Note: the PDK is modified. The flow below ran on ASAP7 with modified .lib files, in which the cells' delays, pin capacitances and power were randomly rescaled. The results are therefore not those of the original ASAP7. The other PDK files (.lef, .gds, wire RC) are unchanged.

<file path="config.mk">
export PLATFORM = asap7
export DESIGN_NAME = led_pager
export DESIGN_NICKNAME = d
export VERILOG_FILES = /design/src/rtl/led_pager.sv
export SDC_FILE = /design/constraint.sdc
export NUM_CORES = 1
export LEC_CHECK = 0
export ABC_AREA = 0
export BUFFER_PORTS_ARGS = -buffer_cell BUFx2_ASAP7_75t_R
export CAP_MARGIN = 0
export CORE_MARGIN = 1
export CORE_UTILIZATION = 42
export CORNER = TC
export CTS_CLUSTER_DIAMETER = 8
export DETAILED_ROUTE_END_ITERATION = 8
export GPL_ROUTABILITY_DRIVEN = 0
export GPL_TIMING_DRIVEN = 0
export PLACE_DENSITY = 0.66
export SYNTH_ARGS = -nofsm -noshare
export SYNTH_HDL_FRONTEND = slang
export SYNTH_SLANG_ARGS = --single-unit
export TC_NLDM_LIB_FILES = /design/modified/asap7sc7p5t_AO_RVT_TT_nldm_211120.lib /design/modified/asap7sc7p5t_INVBUF_RVT_TT_nldm_220122.lib /design/modified/asap7sc7p5t_OA_RVT_TT_nldm_211120.lib /design/modified/asap7sc7p5t_SIMPLE_RVT_TT_nldm_211120.lib /design/modified/asap7sc7p5t_SEQ_RVT_TT_nldm_220123.lib
</file>
<file path="constraint.sdc">
# times in ps, capacitances in fF
create_clock -name clk -period 990 [get_ports clk]
set_input_delay 247.5 -clock clk [delete_from_list [all_inputs] [get_ports clk]]
set_output_delay 247.5 -clock clk [all_outputs]
set_load 0.5 [all_outputs]
</file>
<file path="src/rtl/led_pager.sv">
// rtl/led_pager.sv - six-digit debug page scheduler for the 7-segment panel
module led_pager #(
   parameter int DWELL = 50_000_000,
   parameter int CW    = $clog2(DWELL)
) (
   input  logic        clk,
   input  logic        reset_n,
   input  logic        next_btn,
   input  logic        auto_en,
   input  logic        hold,
   input  logic        blank,
   input  logic [15:0] cc,
   input  logic [15:0] pc,
   input  logic [15:0] ad,
   input  logic [7:0]  ins,
   input  logic [7:0]  st,
   input  logic [7:0]  op,
   output logic [2:0]  page,
   output logic [7:0]  dig5,
   output logic [7:0]  dig4,
   output logic [7:0]  dig3,
   output logic [7:0]  dig2,
   output logic [7:0]  dig1,
   output logic [7:0]  dig0
);

   localparam logic [CW-1:0] DWELL_LAST = CW'(DWELL - 1);
   localparam logic [7:0]    OFF        = 8'd127;

   logic          btn_q;
   logic [CW-1:0] dwell_cnt;
   logic [15:0]   snap;
   logic          btn_edge;
   logic          expire;
   logic          adv;
   logic [2:0]    page_next;
   logic [15:0]   cur_src;
   logic [15:0]   new_src;

   // Source field for a page index; 8-bit fields are zero-extended, bad indices read 0.
   function automatic logic [15:0] page_src(input logic [2:0] p);
      case (p)
         3'd0:    page_src = cc;
         3'd1:    page_src = pc;
         3'd2:    page_src = ad;
         3'd3:    page_src = {8'h00, ins};
         3'd4:    page_src = {8'h00, st};
         3'd5:    page_src = {8'h00, op};
         default: page_src = 16'h0000;
      endcase
   endfunction

   // Advance decision, next page (with wrap and recovery from 6/7), and source muxes.
   always_comb begin
      btn_edge = next_btn & ~btn_q;
      expire   = auto_en & (dwell_cnt == DWELL_LAST);
      adv      = btn_edge | expire;
      if (page > 3'd5)
         page_next = 3'd0;
      else if (adv)
         page_next = (page == 3'd5) ? 3'd0 : page + 3'd1;
      else
         page_next = page;
      cur_src = page_src(page);
      new_src = page_src(page_next);
   end

   // Button history, dwell timer, page index and value snapshot.
   always_ff @(posedge clk or negedge reset_n) begin
      if (!reset_n) begin
         btn_q     <= 1'b0;
         dwell_cnt <= '0;
         page      <= 3'd0;
         snap      <= 16'h0000;
      end else begin
         btn_q <= next_btn;
         page  <= page_next;
         if (adv || !auto_en)
            dwell_cnt <= '0;
         else
            dwell_cnt <= dwell_cnt + CW'(1);
         // A page change always shows fresh data for the new page, even under hold.
         if (adv)
            snap <= new_src;
         else if (!hold)
            snap <= cur_src;
      end
   end

   // Digit codes: label in the two left digits, hex nibbles of the snapshot on the right.
   always_ff @(posedge clk or negedge reset_n) begin
      if (!reset_n) begin
         {dig5, dig4, dig3, dig2, dig1, dig0} <= {6{OFF}};
      end else if (blank) begin
         {dig5, dig4, dig3, dig2, dig1, dig0} <= {6{OFF}};
      end else begin
         case (page)
            3'd0:    {dig5, dig4} <= {8'd67, 8'd67};
            3'd1:    {dig5, dig4} <= {8'd80, 8'd67};
            3'd2:    {dig5, dig4} <= {8'd65, 8'd68};
            3'd3:    {dig5, dig4} <= {8'd73, 8'd78};
            3'd4:    {dig5, dig4} <= {8'd83, 8'd84};
            3'd5:    {dig5, dig4} <= {8'd79, 8'd80};
            default: {dig5, dig4} <= {OFF, OFF};
         endcase
         if (page <= 3'd2) begin
            dig3 <= {4'h0, snap[15:12]};
            dig2 <= {4'h0, snap[11:8]};
         end else begin
            dig3 <= OFF;
            dig2 <= OFF;
         end
         if (page <= 3'd5) begin
            dig1 <= {4'h0, snap[7:4]};
            dig0 <= {4'h0, snap[3:0]};
         end else begin
            dig1 <= OFF;
            dig0 <= OFF;
         end
      end
   end

endmodule

</file>
<file path="asap7_excerpts/config.mk">
# Excerpt of asap7/config.mk
# A value set with ?= is a default, which the design's own settings replace.
export DONT_USE_CELLS          = *x1p*_ASAP7* *xp*_ASAP7*
export DONT_USE_CELLS          += SDF* ICG*
export PLACE_DENSITY ?= 0.60
export MIN_ROUTING_LAYER       ?= M2
export MIN_CLK_ROUTING_LAYER   ?= M4
export MAX_ROUTING_LAYER       ?= M7
</file>
<file path="asap7_excerpts/tech.lef">
# Excerpt of asap7/lef/asap7_tech_1x_201209.lef
LAYER M1
  TYPE ROUTING ;
  DIRECTION VERTICAL ;
  PITCH 0.036 ;
  WIDTH 0.018 ;
END M1
LAYER M2
  TYPE ROUTING ;
  DIRECTION HORIZONTAL ;
  WIDTH 0.018 ;
  PITCH 0.045 0.036 ;
END M2
LAYER M3
  TYPE ROUTING ;
  DIRECTION VERTICAL ;
  PITCH 0.036 ;
  WIDTH 0.018 ;
END M3
LAYER M4
  TYPE ROUTING ;
  DIRECTION HORIZONTAL ;
  PITCH 0.048 ;
  WIDTH 0.024 ;
END M4
LAYER M5
  TYPE ROUTING ;
  DIRECTION VERTICAL ;
  PITCH 0.048 ;
  WIDTH 0.024 ;
END M5
LAYER M6
  TYPE ROUTING ;
  DIRECTION HORIZONTAL ;
  PITCH 0.064 ;
  WIDTH 0.032 ;
END M6
LAYER M7
  TYPE ROUTING ;
  DIRECTION VERTICAL ;
  PITCH 0.064 ;
  WIDTH 0.032 ;
  TYPE ROUTING ;
  DIRECTION VERTICAL ;
END M7
# Excerpt of asap7/lef/asap7sc7p5t_28_R_1x_220121a.lef
SITE asap7sc7p5t
  CLASS CORE ;
  SIZE 0.054 BY 0.270 ;
END asap7sc7p5t
</file>
<file path="asap7_excerpts/setRC.tcl">
# Excerpt of asap7/setRC.tcl
# Resistance in kohm and capacitance in fF, per um of wire. Final timing uses extracted values instead.
set_layer_rc -layer M2 -resistance 4.62311E-02 -capacitance 1.84542E-01
set_layer_rc -layer M3 -resistance 3.63251E-02 -capacitance 1.53955E-01
set_layer_rc -layer M4 -resistance 2.03083E-02 -capacitance 1.89434E-01
set_layer_rc -layer M5 -resistance 1.93005E-02 -capacitance 1.71593E-01
set_layer_rc -layer M6 -resistance 1.18619E-02 -capacitance 1.76146E-01
set_layer_rc -layer M7 -resistance 1.25311E-02 -capacitance 1.47030E-01
set_wire_rc -signal -resistance 3.23151E-02 -capacitance 1.73323E-01
set_wire_rc -clock -resistance 5.13971E-02 -capacitance 1.44549E-01
</file>
<file path="asap7_excerpts/modified/cells.lib">
/* Modified .lib (not the original ASAP7 values) */
/* An excerpt, not the whole library; the values are the modified ones that the flow read. Cells:
   for some kinds of gate, the type with the most instances after synthesis (run 1). Some cells of
   the worst setup path after synthesis (run 1) are included. Some of that path's arcs have their
   delay table, with only the index points near the path's slews and loads. Further tables are
   examples, with their first few index points only. Units and nominal conditions, the same in each
   file, are given once. Other cells, attributes and tables are omitted. */
/* /design/modified/asap7sc7p5t_AO_RVT_TT_nldm_211120.lib (modified) */
library (asap7sc7p5t_AO_RVT_TT_nldm_211120) {
  delay_model : table_lookup;
  capacitive_load_unit (1,ff);
  leakage_power_unit : "1pW";
  time_unit : "1ps";
  voltage_unit : "1V";
  input_threshold_pct_fall : 50;
  input_threshold_pct_rise : 50;
  nom_voltage : 0.7;
  output_threshold_pct_fall : 50;
  output_threshold_pct_rise : 50;
  slew_lower_threshold_pct_fall : 10;
  slew_lower_threshold_pct_rise : 10;
  slew_upper_threshold_pct_fall : 90;
  slew_upper_threshold_pct_rise : 90;
  lu_table_template (delay_template_7x7_x1) {
    variable_1 : input_net_transition;
    variable_2 : total_output_net_capacitance;
  }
  power_lut_template (power_template_7x7_x1) {
    variable_1 : input_transition_time;
    variable_2 : total_output_net_capacitance;
  }
  cell (AO21x1_ASAP7_75t_R) {
    area : 0.08748;
    leakage_power () {
      value : 75.2265;
    }
    pin (Y) {
      direction : output;
      function : "(A1 * A2) + (B)";
      timing () {
        related_pin : "A1";
        timing_sense : positive_unate;
        timing_type : combinational;
        cell_rise (delay_template_7x7_x1) {
          index_1 ("5, 10");
          index_2 ("0.72, 1.44, 2.88");
          values ( \
            "22.7185, 27.1775, 35.2801", \
            "24.228, 28.6849, 36.7801" \
          );
        }
      }
      internal_power () {
        related_pin : "B";
        when : "(!A1 * !A2)";
        rise_power (power_template_7x7_x1) {
          index_1 ("5, 10");
          index_2 ("0.72, 1.44");
          values ( \
            "0.0960184, 0.0998697", \
            "0.0920664, 0.0957001" \
          );
        }
      }
    }
    pin (A1) {
      direction : input;
      capacitance : 0.611627;
    }
    pin (A2) {
      direction : input;
      capacitance : 0.627022;
    }
    pin (B) {
      direction : input;
      capacitance : 0.627811;
    }
  }
}
/* /design/modified/asap7sc7p5t_INVBUF_RVT_TT_nldm_220122.lib (modified) */
library (asap7sc7p5t_INVBUF_RVT_TT_nldm_211120) {
  lu_table_template (delay_template_7x7_x1) {
    variable_1 : input_net_transition;
    variable_2 : total_output_net_capacitance;
  }
  cell (BUFx2_ASAP7_75t_R) {
    area : 0.0729;
    leakage_power () {
      value : 72.3058;
    }
    pin (Y) {
      direction : output;
      function : "A";
    }
    pin (A) {
      direction : input;
      capacitance : 0.45948;
    }
  }
  cell (BUFx6f_ASAP7_75t_R) {
    area : 0.1458;
    pin (Y) {
      direction : output;
      function : "A";
      timing () {
        related_pin : "A";
        timing_sense : positive_unate;
        timing_type : combinational;
        cell_fall (delay_template_7x7_x1) {
          index_1 ("20, 40");
          index_2 ("5.76, 11.52");
          values ( \
            "33.8096, 39.2352", \
            "42.6273, 48.2414" \
          );
        }
      }
    }
    pin (A) {
      direction : input;
      capacitance : 1.03447;
    }
  }
  cell (INVx1_ASAP7_75t_R) {
    area : 0.04374;
    leakage_power () {
      value : 45.0197;
    }
    pin (Y) {
      direction : output;
      function : "!A";
      timing () {
        related_pin : "A";
        timing_sense : negative_unate;
        timing_type : combinational;
        cell_rise (delay_template_7x7_x1) {
          index_1 ("5, 10");
          index_2 ("0.72, 1.44");
          values ( \
            "8.9793, 12.7936", \
            "11.3092, 15.1007" \
          );
        }
      }
    }
    pin (A) {
      direction : input;
      capacitance : 0.619928;
    }
  }
}
/* /design/modified/asap7sc7p5t_OA_RVT_TT_nldm_211120.lib (modified) */
library (asap7sc7p5t_OA_RVT_TT_nldm_211120) {
  lu_table_template (delay_template_7x7_x1) {
    variable_1 : input_net_transition;
    variable_2 : total_output_net_capacitance;
  }
  cell (OAI21x1_ASAP7_75t_R) {
    area : 0.11664;
    leakage_power () {
      value : 149.891;
    }
    pin (Y) {
      direction : output;
      function : "(!A1 * !A2) + (!B)";
      timing () {
        related_pin : "A2";
        timing_sense : negative_unate;
        timing_type : combinational;
        cell_rise (delay_template_7x7_x1) {
          index_1 ("20, 40, 80, 160");
          index_2 ("0.72, 1.44");
          values ( \
            "22.3701, 27.1897", \
            "28.078, 33.8308", \
            "36.1905, 43.2135", \
            "47.3946, 57.0126" \
          );
        }
      }
    }
    pin (A1) {
      direction : input;
      capacitance : 1.13465;
    }
    pin (A2) {
      direction : input;
      capacitance : 0.971547;
    }
    pin (B) {
      direction : input;
      capacitance : 1.2757;
    }
  }
}
/* /design/modified/asap7sc7p5t_SIMPLE_RVT_TT_nldm_211120.lib (modified) */
library (asap7sc7p5t_SIMPLE_RVT_TT_nldm_211120) {
  lu_table_template (delay_template_7x7_x1) {
    variable_1 : input_net_transition;
    variable_2 : total_output_net_capacitance;
  }
  power_lut_template (power_template_7x7_x1) {
    variable_1 : input_transition_time;
    variable_2 : total_output_net_capacitance;
  }
  cell (AND2x2_ASAP7_75t_R) {
    area : 0.08748;
    leakage_power () {
      value : 89.8716;
    }
    pin (Y) {
      direction : output;
      function : "(A * B)";
      timing () {
        related_pin : "A";
        timing_sense : positive_unate;
        timing_type : combinational;
        cell_rise (delay_template_7x7_x1) {
          index_1 ("5, 10, 20");
          index_2 ("1.44, 2.88");
          values ( \
            "19.8178, 23.4722", \
            "21.0531, 24.6965", \
            "23.4076, 27.0447" \
          );
        }
      }
      internal_power () {
        related_pin : "B";
        rise_power (power_template_7x7_x1) {
          index_1 ("5, 10, 20");
          index_2 ("1.44, 2.88");
          values ( \
            "0.183852, 0.192175", \
            "0.180301, 0.188533", \
            "0.173904, 0.178682" \
          );
        }
      }
    }
    pin (A) {
      direction : input;
      capacitance : 0.45916;
    }
    pin (B) {
      direction : input;
      capacitance : 0.500006;
    }
  }
  cell (NAND2x1_ASAP7_75t_R) {
    area : 0.08748;
    leakage_power () {
      value : 78.4625;
    }
    pin (Y) {
      direction : output;
      function : "(!A) + (!B)";
      timing () {
        related_pin : "A";
        timing_sense : negative_unate;
        timing_type : combinational;
        cell_rise (delay_template_7x7_x1) {
          index_1 ("5, 10, 20");
          index_2 ("0.72, 1.44, 2.88");
          values ( \
            "12.245, 15.7427, 22.5649", \
            "14.2691, 17.8817, 24.6811", \
            "18.5858, 22.1303, 29.014" \
          );
        }
      }
    }
    pin (A) {
      direction : input;
      capacitance : 1.28724;
    }
    pin (B) {
      direction : input;
      capacitance : 1.28743;
    }
  }
  cell (NOR2x1_ASAP7_75t_R) {
    area : 0.08748;
    leakage_power () {
      value : 80.4215;
    }
    pin (Y) {
      direction : output;
      function : "(!A * !B)";
      timing () {
        related_pin : "A";
        timing_sense : negative_unate;
        timing_type : combinational;
        cell_rise (delay_template_7x7_x1) {
          index_1 ("5, 10");
          index_2 ("0.72, 1.44");
          values ( \
            "16.5231, 21.5181", \
            "19.2, 24.2344" \
          );
        }
      }
    }
    pin (A) {
      direction : input;
      capacitance : 1.08147;
    }
    pin (B) {
      direction : input;
      capacitance : 1.09855;
    }
  }
  cell (OR3x1_ASAP7_75t_R) {
    area : 0.08748;
    leakage_power () {
      value : 81.0049;
    }
    pin (Y) {
      direction : output;
      function : "(A) + (B) + (C)";
    }
    pin (A) {
      direction : input;
      capacitance : 0.63883;
    }
    pin (B) {
      direction : input;
      capacitance : 0.597307;
    }
    pin (C) {
      direction : input;
      capacitance : 0.597616;
    }
  }
  cell (OR4x1_ASAP7_75t_R) {
    area : 0.10206;
    pin (Y) {
      direction : output;
      function : "(A) + (B) + (C) + (D)";
      timing () {
        related_pin : "D";
        timing_sense : positive_unate;
        timing_type : combinational;
        cell_fall (delay_template_7x7_x1) {
          index_1 ("40, 80");
          index_2 ("0.72, 1.44");
          values ( \
            "74.7525, 81.8294", \
            "83.2733, 90.5714" \
          );
        }
      }
    }
    pin (A) {
      direction : input;
      capacitance : 0.643869;
    }
    pin (B) {
      direction : input;
      capacitance : 0.596003;
    }
    pin (C) {
      direction : input;
      capacitance : 0.591599;
    }
    pin (D) {
      direction : input;
      capacitance : 0.612611;
    }
  }
  cell (TIEHIx1_ASAP7_75t_R) {
    area : 0.04374;
    leakage_power () {
      value : 0.455953;
    }
    pin (H) {
      direction : output;
      function : "1";
    }
  }
  cell (XOR2x2_ASAP7_75t_R) {
    area : 0.16038;
    leakage_power () {
      value : 141.184;
    }
    pin (Y) {
      direction : output;
      function : "(A * !B) + (!A * B)";
      timing () {
        related_pin : "A";
        timing_sense : positive_unate;
        timing_type : combinational;
        when : "!B";
        cell_rise (delay_template_7x7_x1) {
          index_1 ("5, 10");
          index_2 ("1.44, 2.88, 5.76");
          values ( \
            "27.9968, 32.7449, 40.8824", \
            "29.4629, 34.2077, 42.3451" \
          );
        }
      }
    }
    pin (A) {
      direction : input;
      capacitance : 1.11421;
    }
    pin (B) {
      direction : input;
      capacitance : 1.17616;
    }
  }
}
/* /design/modified/asap7sc7p5t_SEQ_RVT_TT_nldm_220123.lib (modified) */
library (asap7sc7p5t_SEQ_RVT_TT_nldm_220123) {
  lu_table_template (delay_template_7x7) {
    variable_1 : input_net_transition;
    variable_2 : total_output_net_capacitance;
  }
  power_lut_template (passive_power_template_7x1) {
    variable_1 : input_transition_time;
  }
  cell (DFFASRHQNx1_ASAP7_75t_R) {
    area : 0.37908;
    leakage_power () {
      value : 305.868;
    }
    pin (QN) {
      direction : output;
      function : "IQN";
      timing () {
        related_pin : "CLK";
        timing_sense : non_unate;
        timing_type : rising_edge;
        cell_fall (delay_template_7x7) {
          index_1 ("5, 10, 20");
          index_2 ("2.88, 5.76");
          values ( \
            "67.2161, 80.6453", \
            "68.9454, 82.3745", \
            "72.3062, 85.7377" \
          );
        }
      }
    }
    pin (CLK) {
      direction : input;
      capacitance : 0.421238;
      internal_power () {
        when : "(!D * !RESETN * !SETN * !QN)";
        rise_power (passive_power_template_7x1) {
          index_1 ("5, 10, 20");
          values ( \
            "0.229632, 0.227133, 0.222936" \
          );
        }
      }
    }
    pin (D) {
      direction : input;
      capacitance : 0.511128;
    }
    pin (RESETN) {
      direction : input;
      capacitance : 0.673209;
    }
    pin (SETN) {
      direction : input;
      capacitance : 0.9823;
    }
    ff (IQN,IQNN) {
      clear : "!SETN";
      clocked_on : "CLK";
      next_state : "!D";
      preset : "!RESETN";
    }
  }
}
</file>
(results with the modified .lib)
# Cells and area after synthesis (run 1), for the excerpt's cell types
[synth_cells_by_type]
columns = ["cell", "count", "area_um2"]
rows = [
  ["DFFASRHQNx1", 74, 28.052],
  ["AO21x1", 59, 5.161],
  ["INVx1", 55, 2.406],
  ["BUFx2", 52, 3.791],
  ["AND2x2", 47, 4.112],
  ["OR3x1", 31, 2.712],
  ["NAND2x1", 20, 1.750],
  ["NOR2x1", 10, 0.875],
  ["OAI21x1", 6, 0.700],
  ["OR4x1", 6, 0.612],
  ["XOR2x2", 4, 0.642],
  ["BUFx6f", 1, 0.146],
  ["TIEHIx1", 1, 0.044],
  ["other types (18)", 141, 16.140],
  ["all cells", 507, 67.141],
]

# Cell delays on the worst setup path before layout (run 1)
# OpenSTA, ideal clock, no wires.
[synth_launch]
kind = "register to register"
launch_clock_arrival_ps = 0.0
[synth_arcs]
columns = ["cell", "pins", "edges", "input_transition_ps", "load_fF", "arc_delay_ps"]
rows = [
  ["DFFASRHQNx1", "CLK to QN", "rise to fall", 0.0, 3.80, 69.8],
  ["OR4x1", "D to Y", "fall to fall", 44.0, 1.03, 78.7],
  ["BUFx6f", "A to Y", "fall to fall", 28.7, 6.07, 37.9],
  ["OR5x1", "D to Y", "fall to fall", 17.5, 3.55, 107.7],
  ["OR4x1", "C to Y", "fall to fall", 62.6, 2.99, 100.2],
  ["OR3x2", "C to Y", "fall to fall", 52.5, 5.35, 93.8],
  ["OR3x1", "C to Y", "fall to fall", 49.2, 2.65, 77.9],
  ["OAI21x1", "A2 to Y", "fall to rise", 43.8, 0.40, 26.3],
  ["OA211x2", "B to Y", "rise to rise", 31.3, 0.51, 48.3],
]
[synth_path_end]
arrival_ps = 640.6
t_required_ps = 963.8
setup_slack_ps = 323.2

(results with the modified .lib)
==> results by group, run 1 <==
Logic synthesis
  • Yosys cell types: 31
  • Yosys reg bits: 74
  • Area leader, netlist: DFFASRHQNx1
  • FFs w/ async S/R, synth: 1.00
  • Largest cells by area after synthesis: DFFASRHQNx1 (42%), AO21x1 (7.7%), AO221x1 (6.5%)
  • Synthesized cell area: 67.1 µm²
  • Top-count cell post-synth: DFFASRHQNx1
  • Synth top area share: 0.418
  • Sequential-to-total area share from yosys stat: 0.418
  • Synthesized area per cell: ~0.13 µm²
  • Synth Flop Type: DFFASRHQNx1
  • Synth warn: 1
  • Mapped Cells: around 500
  • Synth cell count leaders: DFFASRHQNx1 (74), AO21x1 (59), INVx1 (55), BUFx2 (52), AND2x2 (47)

Clock tree
  • Total clock sinks: 74
  • Worst-path clk slew: approximately 34 ps
  • Setup bufs post-CTS: 0
  • Cts hold-fix bufs: 0
  • CTS Root Cell: BUFx4
  • Htree depth: 3
  • TritonCTS clock tree: built
  • Clk buf depth: 2
  • Clock Latency Late Sink: about 95 ps
  • Number of instances resized during post-cts repair: 0
  • Total CTS buffers: 9

Timing
  • Unrepaired setup endpoints after global routing: no
  • Slew of the pin with the lowest slew margin: ~110 ps
  • Setup_tns: 0 ps
  • Clock skew: around 7 ps
  • Slew Limit Fails: 0
  • Slew HR: 0.648
  • Tcrit/Tclk final: 0.716
  • Highest clock rate: around 1.4 GHz
  • Final setup violation count: 0
  • Crit path time final: roughly 710 ps
  • Hold Vio Cnt, Final: 0

Setup path
  • Reg2reg setup slack: 281 ps
  • Worst path depth: 8
  • Top delay family on crit path: simple AND/OR/NAND/NOR gates
  • Most frequent CP cell: OR4x1
  • Crit. End Element: register
  • R2R Path Start: dwell_cnt[0]
  • Worst Setup SP: dwell_cnt[0]
  • Reg2Reg Depth: 8
  • CP required: 1065 ps
  • Slowest cell on the critical path: OR5x1
  • Critical Path Max Stage Delay: between 100 and 150 ps
  • Critical path type: register to register
  • CP bufs+invs: 1
  • CP Cell Sequence: OR4x1 > BUFx6f > OR5x1 > OR4x1 > OR3x2 > OR3x1 > OAI21x1 > OA211x2
  • CP Launch Type: register
  • Crit-path max FO: 8
  • FF-to-FF End: dwell_cnt[23]
  • Worst Setup EP: dwell_cnt[23]
  • Crit path arrival time: 785 ps

Route
  • DR WL M4: 237 µm
  • DR vias/cell: slightly above 7
  • M2 Routed Length: around 550 µm
  • Iteration-0 DRC Markers: 253
  • DR WL M3: approximately 890 µm
  • Post-detailed-route count of antenna-violating nets: 0
  • DRC errors left: 0
  • Pre-antenna DRT Iters: 7
  • Final WL: 1.81 mm
  • DR WL/cell: between 2 and 2.5 µm
  • Total number of vias: just under 6000

Die
  • Site row count: 46
  • Die height: between 10 and 15 µm
  • Die X: 14.6 µm
  • Initial Util: 0.430
  • Die area: 214 µm²
  • Core area: between 150 and 200 µm²
  • IO Pins: 129

Cells and area
  • Layout area overhead: 26.3%
  • # fillers: 894
  • Final Core Density: 0.543
  • N_diodes: 0
  • # nets final: 797
  • Share of cells above drive strength 1: 0.369

Pwr
  • VDD IR-drop max: approximately 1100 µV
  • Cell Pwr Density: approximately 4300 nW/µm²
  • Pleak: 43.2 nW

Run
  • Max Cap Viol: 0

GRT
  • GRT Total Usage: 0.101
  • Vias in the first global route: between 5000 and 6000
  • Grt total ovfl: 0
  • First-pass GRT wire length: roughly 2.7 mm
  • Largest net degree at the start of global routing: 34

Outcome
  • Status: complete, no violations

Place
  • Port bufs: roughly 120
  • HPWL Detailed: 1.37 mm

Min path
  • Worst min-delay path class: register to register
area by class of cell:
type                            instances  area [µm²]  share of cell area
Sequential cell                        74        28.1               0.331
Multi-Input combinational cell        323        32.7               0.385
Clock inverter                          5       0.350             0.00413
Timing Repair Buffer                  121        9.33               0.110
Inverter                               55        2.41              0.0284
Tie cell                               82        3.59              0.0423
Clock buffer                           11        1.79              0.0211
Buffer                                 53        3.94              0.0464
Tap cell                               92        2.68              0.0316
state kept, by name (all words and copies together), names as in the netlist:
register	count
dig5	5
dig1	5
dig2	4
page	3
btn_q	1
dig3	5
dig0	4
snap	16
dwell_cnt	26
dig4	5
worst register-to-register path, delay by kind of cell (launching register included):
| kind | cells | stage delay [ps] |
|---|---|---|
| DFF | 1 | 83 |
| buffers and inverters | 1 | 40 |
| AOI/OAI and AO/OA | 2 | 78 |
| and+or+nand+nor | 5 | 488 |
per-layer routing:
metal,track usage,part of all wire,vias up
M7,0,0,-
M6,0,0,0
M5,0.0477,0.071,2
M4,0.0294,0.13,142
M3,0.212,0.49,557
M2,0.204,0.31,3064
M1,-,-,2141
cell usage in the layout (no fill, tap or decap), types with 3 or more instances in the layout:
| cell type | n |
|---|---|
| BUFx2 | 170 |
| TIEHIx1 | 76 |
| DFFASRHQNx1 | 74 |
| AO21x1 | 59 |
| INVx1 | 55 |
| AND2x2 | 47 |
| AND3x1 | 43 |
| OR3x1 | 31 |
| AO32x1 | 31 |
| AO221x1 | 30 |
| NAND2x1 | 20 |
| OR2x2 | 11 |
| NOR2x1 | 10 |
| BUFx4 | 9 |
| OR4x1 | 6 |
| OAI21x1 | 6 |
| TIELOx1 | 6 |
| OA21x2 | 4 |
| XOR2x2 | 4 |
| XNOR2x2 | 3 |
| AO33x2 | 3 |
cell families (layout without fill, tap and decap cells):
logic type	Yosys count	count (layout)	share of synthesized area
AO/OA/AOI/OAI	139	139	0.233
XOR/XNOR	7	7	0.0167
buffers and inverters	108	245	0.0945
flip-flops	74	74	0.418
other	2	82	0.00130
AND/OR/NAND/NOR	177	177	0.236
worst min path at each step:
stage	start	endpoint	depth (start not counted)
after floorplan	dwell_cnt[17]	dwell_cnt[17]	2
after global routing	dwell_cnt[3]	dwell_cnt[3]	2
after detailed placement	dwell_cnt[6]	dwell_cnt[6]	2
final	dwell_cnt[6]	dwell_cnt[6]	2
after global placement	dwell_cnt[3]	dwell_cnt[3]	2
after CTS	dwell_cnt[6]	dwell_cnt[6]	2
where the power goes:
part	internal [W]	switching, W	leakage, nW	total, W
combinational	0.0000969	0.000110	28.2	0.000207
sequential	0.0000878	0.00000626	13.3	0.0000941
clock	0.0000330	0.0000306	1.64	0.0000635
stage by stage:
step | cells | cell area (µm²) | hold slack, ps | total power, W | worst slack (ps)
after floorplan | 587 | 70.6 | 71.9 | 0.000251 | 323
after global placement | 798 | 82.0 | 74.6 | 0.000298 | 297
after detailed placement | 800 | 82.7 | 74.7 | 0.000301 | 289
after CTS | 816 | 84.8 | 73.4 | 0.000363 | 285
after global routing | 816 | 84.8 | 75.9 | 0.000378 | 265
final | 816 | 84.8 | 73.8 | 0.000365 | 281
(Power assumes the default switching activity.)
==> run 2, diff against run 1 <==
- clock period: 990 -> 709 ps (I/O delays scaled with it)
(results with the modified .lib)
==> run 2 against run 1 <==
Flip-flop and latch count stayed put. First-iteration DRC count is 24% lower. Clock-buffer cell count stayed put.
==> results by group, run 2 (same netlist as run 1, synthesis figures left out) <==
Route
  • DR WL/cell: approximately 2.2 µm
  • Post-detailed-route count of antenna-violating nets: 0
  • Pre-antenna DRT Iters: 8
  • Total number of vias: a little under 6000
  • Final WL: around 1.8 mm
  • DRC errors left: 0
  • Iteration-0 DRC Markers: 193
  • DR vias/cell: around 7.2

Pwr
  • Pleak: roughly 44 nW
  • Cell Pwr Density: approximately 6000 nW/µm²
  • VDD IR-drop max: 1480 µV

Place
  • DP Cell Count: 800
  • HPWL Detailed: between 1 and 1.5 mm
  • Port bufs: between 100 and 150
  • Dpl ws: around 8.3 ps

Cells and area
  • Commonest non-fill, non-tap cells in the layout: BUFx2 (170), TIEHIx1 (76), DFFASRHQNx1 (74), AO21x1 (59), INVx1 (55)
  • # fillers: around 890
  • N_diodes: 0
  • Layout area overhead: 26.7%
  • Regs by FF count: dwell_cnt (26), snap (16)
  • Share of cells above drive strength 1: 0.371
  • # nets final: 800
  • Top reg by flops: dwell_cnt
  • Commonest non-fill, non-tap cell in the layout: BUFx2
  • Max FFs per register: 26
  • Fin cells: roughly 820

Min path
  • Worst min-delay path class: register to register
  • Hold wc startpoint: dwell_cnt[6]
  • Hold Path Cell Cnt: 2
  • Hold Crit Endpoint: dwell_cnt[6]

Clock tree
  • CTS Root Cell: BUFx4
  • Total clock sinks: 74
  • Clk buf depth: 2
  • Htree depth: 3
  • Clock Latency Late Sink: approximately 94 ps
  • Worst-path clk slew: roughly 34 ps
  • TritonCTS clock tree: built
  • Total CTS buffers: 9

Die
  • Die X: 14.6 µm
  • Die area: between 200 and 250 µm²
  • Die height: 14.6 µm
  • IO Pins: about 130
  • Core area: about 160 µm²
  • Site row count: 46
  • Initial Util: 0.430

Timing
  • Slew HR: 0.645
  • Clock skew: between 6 and 7 ps
  • Crit path time final: roughly 700 ps
  • Setup_tns: 0 ps
  • Hold WS: between 70 and 80 ps
  • Final setup violation count: 0
  • Tcrit/Tclk final: 0.987
  • Slew Limit Fails: 0
  • Slew of the pin with the lowest slew margin: 113 ps
  • Final WS setup: approximately 9.5 ps
  • Hold Vio Cnt, Final: 0
  • Highest clock rate: approximately 1.4 GHz

Outcome
  • Status: complete, no violations

Setup path
  • Crit path arrival time: between 700 and 800 ps
  • Critical path type: register to register
  • CP required: between 700 and 800 ps
  • R2R Path Start: dwell_cnt[0]
  • Crit. End Element: register
  • Reg2Reg Depth: 8
  • Reg2reg setup slack: approximately 9.5 ps
  • FF-to-FF End: dwell_cnt[23]
  • CP Launch Type: register
  • Crit-path max FO: 8

GRT
  • Vias in the first global route: about 5600
  • GRT Total Usage: 0.101
  • Largest net degree at the start of global routing: 34
  • Busiest grt layer: M3
  • Grt total ovfl: 0
  • M2 usage: 0.204
  • First-pass GRT wire length: between 2 and 3 mm
  • M3 usage: 0.212
  • Routing usage on M4: 0.0294

Run
  • Max Cap Viol: 0
[run 2: changes by cell type in the layout (fill, tap and decap cells not counted)]
cell,previous run,this run
BUFx3,1,4
[run 2: metrics by stage]
step	cell area (µm²)	total power (W)	util
2_1_floorplan	70.6	0.000351	-
3_3_place_gp	82.0	0.000416	0.525
4_1_cts	84.8	0.000507	0.543
5_1_grt	85.1	0.000528	0.544
6_report	85.1	0.000509	0.544
3_5_place_dp	82.7	0.000420	0.529
[run 2: routing by layer]
layer  part of all wire  wire [µm]
M7                    0          0
M4                 0.13        231
M5                0.071        128
M6                    0          0
M3                 0.49        884
M2                 0.31        566
[run 2: layout make-up]
| type | count | area [µm²] | share of cell area |
|---|---|---|---|
| flip-flops and latches | 74 | 28.1 | 0.330 |
| clock inverters | 5 | 0.350 | 0.00411 |
| tie cells | 82 | 3.59 | 0.0422 |
| clock buffers | 11 | 1.79 | 0.0211 |
| well taps | 92 | 2.68 | 0.0315 |
| multi-input cells | 323 | 32.7 | 0.384 |
| plain buffers | 53 | 3.94 | 0.0463 |
| repair buffers | 124 | 9.59 | 0.113 |
| inverters | 55 | 2.41 | 0.0283 |
[run 2: worst max-delay path by stage]
| stage | startpoint | to | slack, ps | depth (start not counted) |
|---|---|---|---|---|
| final | dwell_cnt[0] | dwell_cnt[23] | 9 | 8 |
| after detailed placement | dwell_cnt[0] | dwell_cnt[23] | 8 | 8 |
| after global routing | dwell_cnt[0] | dwell_cnt[23] | -4 | 8 |
| after CTS | dwell_cnt[0] | dwell_cnt[23] | 4 | 8 |
| after global placement | dwell_cnt[0] | dwell_cnt[23] | 16 | 8 |
| after floorplan | dwell_cnt[0] | dwell_cnt[23] | 42 | 8 |
[run 2: report_power, final]
part / switching (W) / internal [W] / leakage, nW
Sequential: 0.00000873 / 0.000123 / 13.3
Combinational: 0.000153 / 0.000135 / 28.5
Clock: 0.0000426 / 0.0000460 / 1.64
Total: 0.000205 / 0.000304 / 43.5
[run 2: what timing repair did]
action,CTS,global route
hold buffers,0,0
setup buffers,0,3
endpoints found under the setup margin,0,2
resized for setup,0,0
[run 2: worst max-delay path: stages (launching register included)]
cell and delay [ps]:
DFFASRHQNx1 83, OR4x1 83, BUFx6f 40, OR5x1 113
OR4x1 101, OR3x2 97, OR3x1 82, OAI21x1 28
OA211x2 50
==> run 3, diff against run 2 <==
- RECOVER_POWER: default -> 25
- clock period: 709 -> 890 ps (I/O delays scaled with it)
(results with the modified .lib)
==> run 3 against run 2 <==
Register-to-register slack gained 170 ps. Clock power shrank 21%. Global-route usage is the same. Total power is 20% lower. Cell count is 0.37% lower. Clock skew hardly changed. Sequential share of layout area grew 0.30 points. Combinational power is 20% lower. Flip-flop and latch count stayed put. First-iteration DRC count grew 9.8%. Critical path depth is the same. Largest cell class unchanged. Non-clock buffer count is 3 lower.
==> results by group, run 3 (same netlist as run 1, synthesis figures left out) <==
Outcome
  • Status: complete, no violations

Clock tree
  • Total CTS buffers: 9
  • CTS Root Cell: BUFx4
  • Setup bufs post-CTS: 0
  • Clock Latency Late Sink: about 94 ps
  • Htree depth: 3
  • Clk buf depth: 2
  • Cts hold-fix bufs: 0
  • Worst-path clk slew: 34 ps
  • TritonCTS clock tree: built
  • Total clock sinks: 74
  • Number of instances resized during post-cts repair: 0

Cells and area
  • Share of cells above drive strength 1: 0.369
  • Layout area overhead: 25.5%
  • Max FFs per register: 26
  • # fillers: 899
  • Commonest non-fill, non-tap cells in the layout: BUFx2 (173), TIEHIx1 (76), DFFASRHQNx1 (74), AO21x1 (59), INVx1 (55)
  • # nets final: between 700 and 800
  • N_diodes: 0
  • Final Core Density: 0.539
  • Fin cells: 816
  • Commonest non-fill, non-tap cell in the layout: BUFx2
  • Regs by FF count: dwell_cnt (26), snap (16)
  • Top reg by flops: dwell_cnt

Timing
  • Slew Limit Fails: 0
  • Crit path time final: a little over 700 ps
  • Setup_tns: 0 ps
  • Hold Vio Cnt, Final: 0
  • Clock skew: about 6.8 ps
  • Slew of the pin with the lowest slew margin: between 200 and 250 ps
  • Tcrit/Tclk final: 0.796
  • Final setup violation count: 0
  • Slew HR: 0.351
  • Highest clock rate: 1.41 GHz
  • Unrepaired setup endpoints after global routing: no

Die
  • Die X: roughly 15 µm
  • Initial Util: 0.430
  • Core area: around 160 µm²
  • Die height: around 15 µm
  • Die area: between 200 and 250 µm²
  • IO Pins: around 130
  • Site row count: 46

GRT
  • Largest net degree at the start of global routing: 34
  • GRT Total Usage: 0.101
  • Vias in the first global route: around 5600
  • Grt total ovfl: 0
  • First-pass GRT wire length: ~2.7 mm

Setup path
  • Reg2Reg Depth: 8
  • Worst Setup EP: dwell_cnt[23]
  • Most frequent CP cell: OR4x1
  • Top delay family on crit path: simple AND/OR/NAND/NOR gates
  • R2R Path Start: dwell_cnt[0]
  • Crit. End Element: register
  • FF-to-FF End: dwell_cnt[23]
  • Crit path arrival time: 783 ps
  • CP required: 965 ps
  • Critical Path Max Stage Delay: around 110 ps
  • CP bufs+invs: 1
  • Worst Setup SP: dwell_cnt[0]
  • Critical path type: register to register
  • Worst path depth: 8
  • Reg2reg setup slack: ~180 ps
  • CP Cell Sequence: OR4x1 > BUFx6f > OR5x1 > OR4x1 > OR3x2 > OR3x1 > OAI21x1 > OA211x2
  • Crit-path max FO: 8
  • CP Launch Type: register
  • Slowest cell on the critical path: OR5x1

Place
  • Port bufs: ~120
  • HPWL Detailed: 1.37 mm
  • DP Cell Count: 800

Route
  • DR WL/cell: 2.21 µm
  • Total number of vias: about 6000
  • DR vias/cell: between 7 and 8
  • DRC errors left: 0
  • Iteration-0 DRC Markers: ~210
  • Post-detailed-route count of antenna-violating nets: 0
  • Pre-antenna DRT Iters: 6
  • Final WL: approximately 1.8 mm

Pwr
  • VDD IR-drop max: approximately 1200 µV
  • Pleak: approximately 43 nW
  • Cell Pwr Density: a little under 5000 nW/µm²

Run
  • Max Cap Viol: 0

Min path
  • Worst min-delay path class: register to register
## run 3: cell count changes in the layout (fill, tap and decap cells not counted)
cell,change
BUFx3,-4
BUFx2,+3
BUFx16f,-2
## run 3: cell type report
| type | count | area (µm²) | share of cell area |
|---|---|---|---|
| Multi-Input combinational cell | 323 | 32.7 | 0.387 |
| Sequential cell | 74 | 28.1 | 0.333 |
| Timing Repair Buffer | 121 | 8.82 | 0.105 |
| Buffer | 53 | 3.94 | 0.0467 |
| Tie cell | 82 | 3.59 | 0.0426 |
| Tap cell | 92 | 2.68 | 0.0318 |
| Inverter | 55 | 2.41 | 0.0285 |
| Clock buffer | 11 | 1.79 | 0.0213 |
| Clock inverter | 5 | 0.350 | 0.00415 |
## run 3: metrics by stage
step	worst slack [ps]	hold slack (ps)	power, W	instance area, µm²
after floorplan	223	71.9	0.000280	70.6
after global placement	197	74.6	0.000331	82.0
after detailed placement	189	74.7	0.000335	82.7
after CTS	185	73.4	0.000404	84.8
after global routing	165	75.9	0.000420	84.3
final	182	73.8	0.000405	84.3
## run 3: worst min path at each step
stage / start / end / slack (ps) / cells after the start
floorplan: dwell_cnt[17] / dwell_cnt[17] / 72 / 2
global placement: dwell_cnt[3] / dwell_cnt[3] / 75 / 2
detailed placement: dwell_cnt[6] / dwell_cnt[6] / 75 / 2
CTS: dwell_cnt[6] / dwell_cnt[6] / 73 / 2
global route: dwell_cnt[3] / dwell_cnt[3] / 76 / 2
finish: dwell_cnt[6] / dwell_cnt[6] / 74 / 2
## run 3: layer usage
metal,vias to the layer above,global-route usage,routed length [µm],part of all wire
M4,137,0.0294,220,0.12
M5,0,0.0477,125,0.069
M6,0,0,0,0
M2,3121,0.204,568,0.32
M7,-,0,0,0
M3,559,0.212,887,0.49
M1,2141,-,-,-
## run 3: tightest hold or removal path, cell delays in order (launching register included)
cell and delay [ps]:
DFFASRHQNx1 64, NAND2x1 13, AND3x1 17
## run 3: report_power, final
part	switching, W	internal [W]
Sequential	0.00000696	0.0000977
Combinational	0.000122	0.000107
Clock	0.0000338	0.0000367
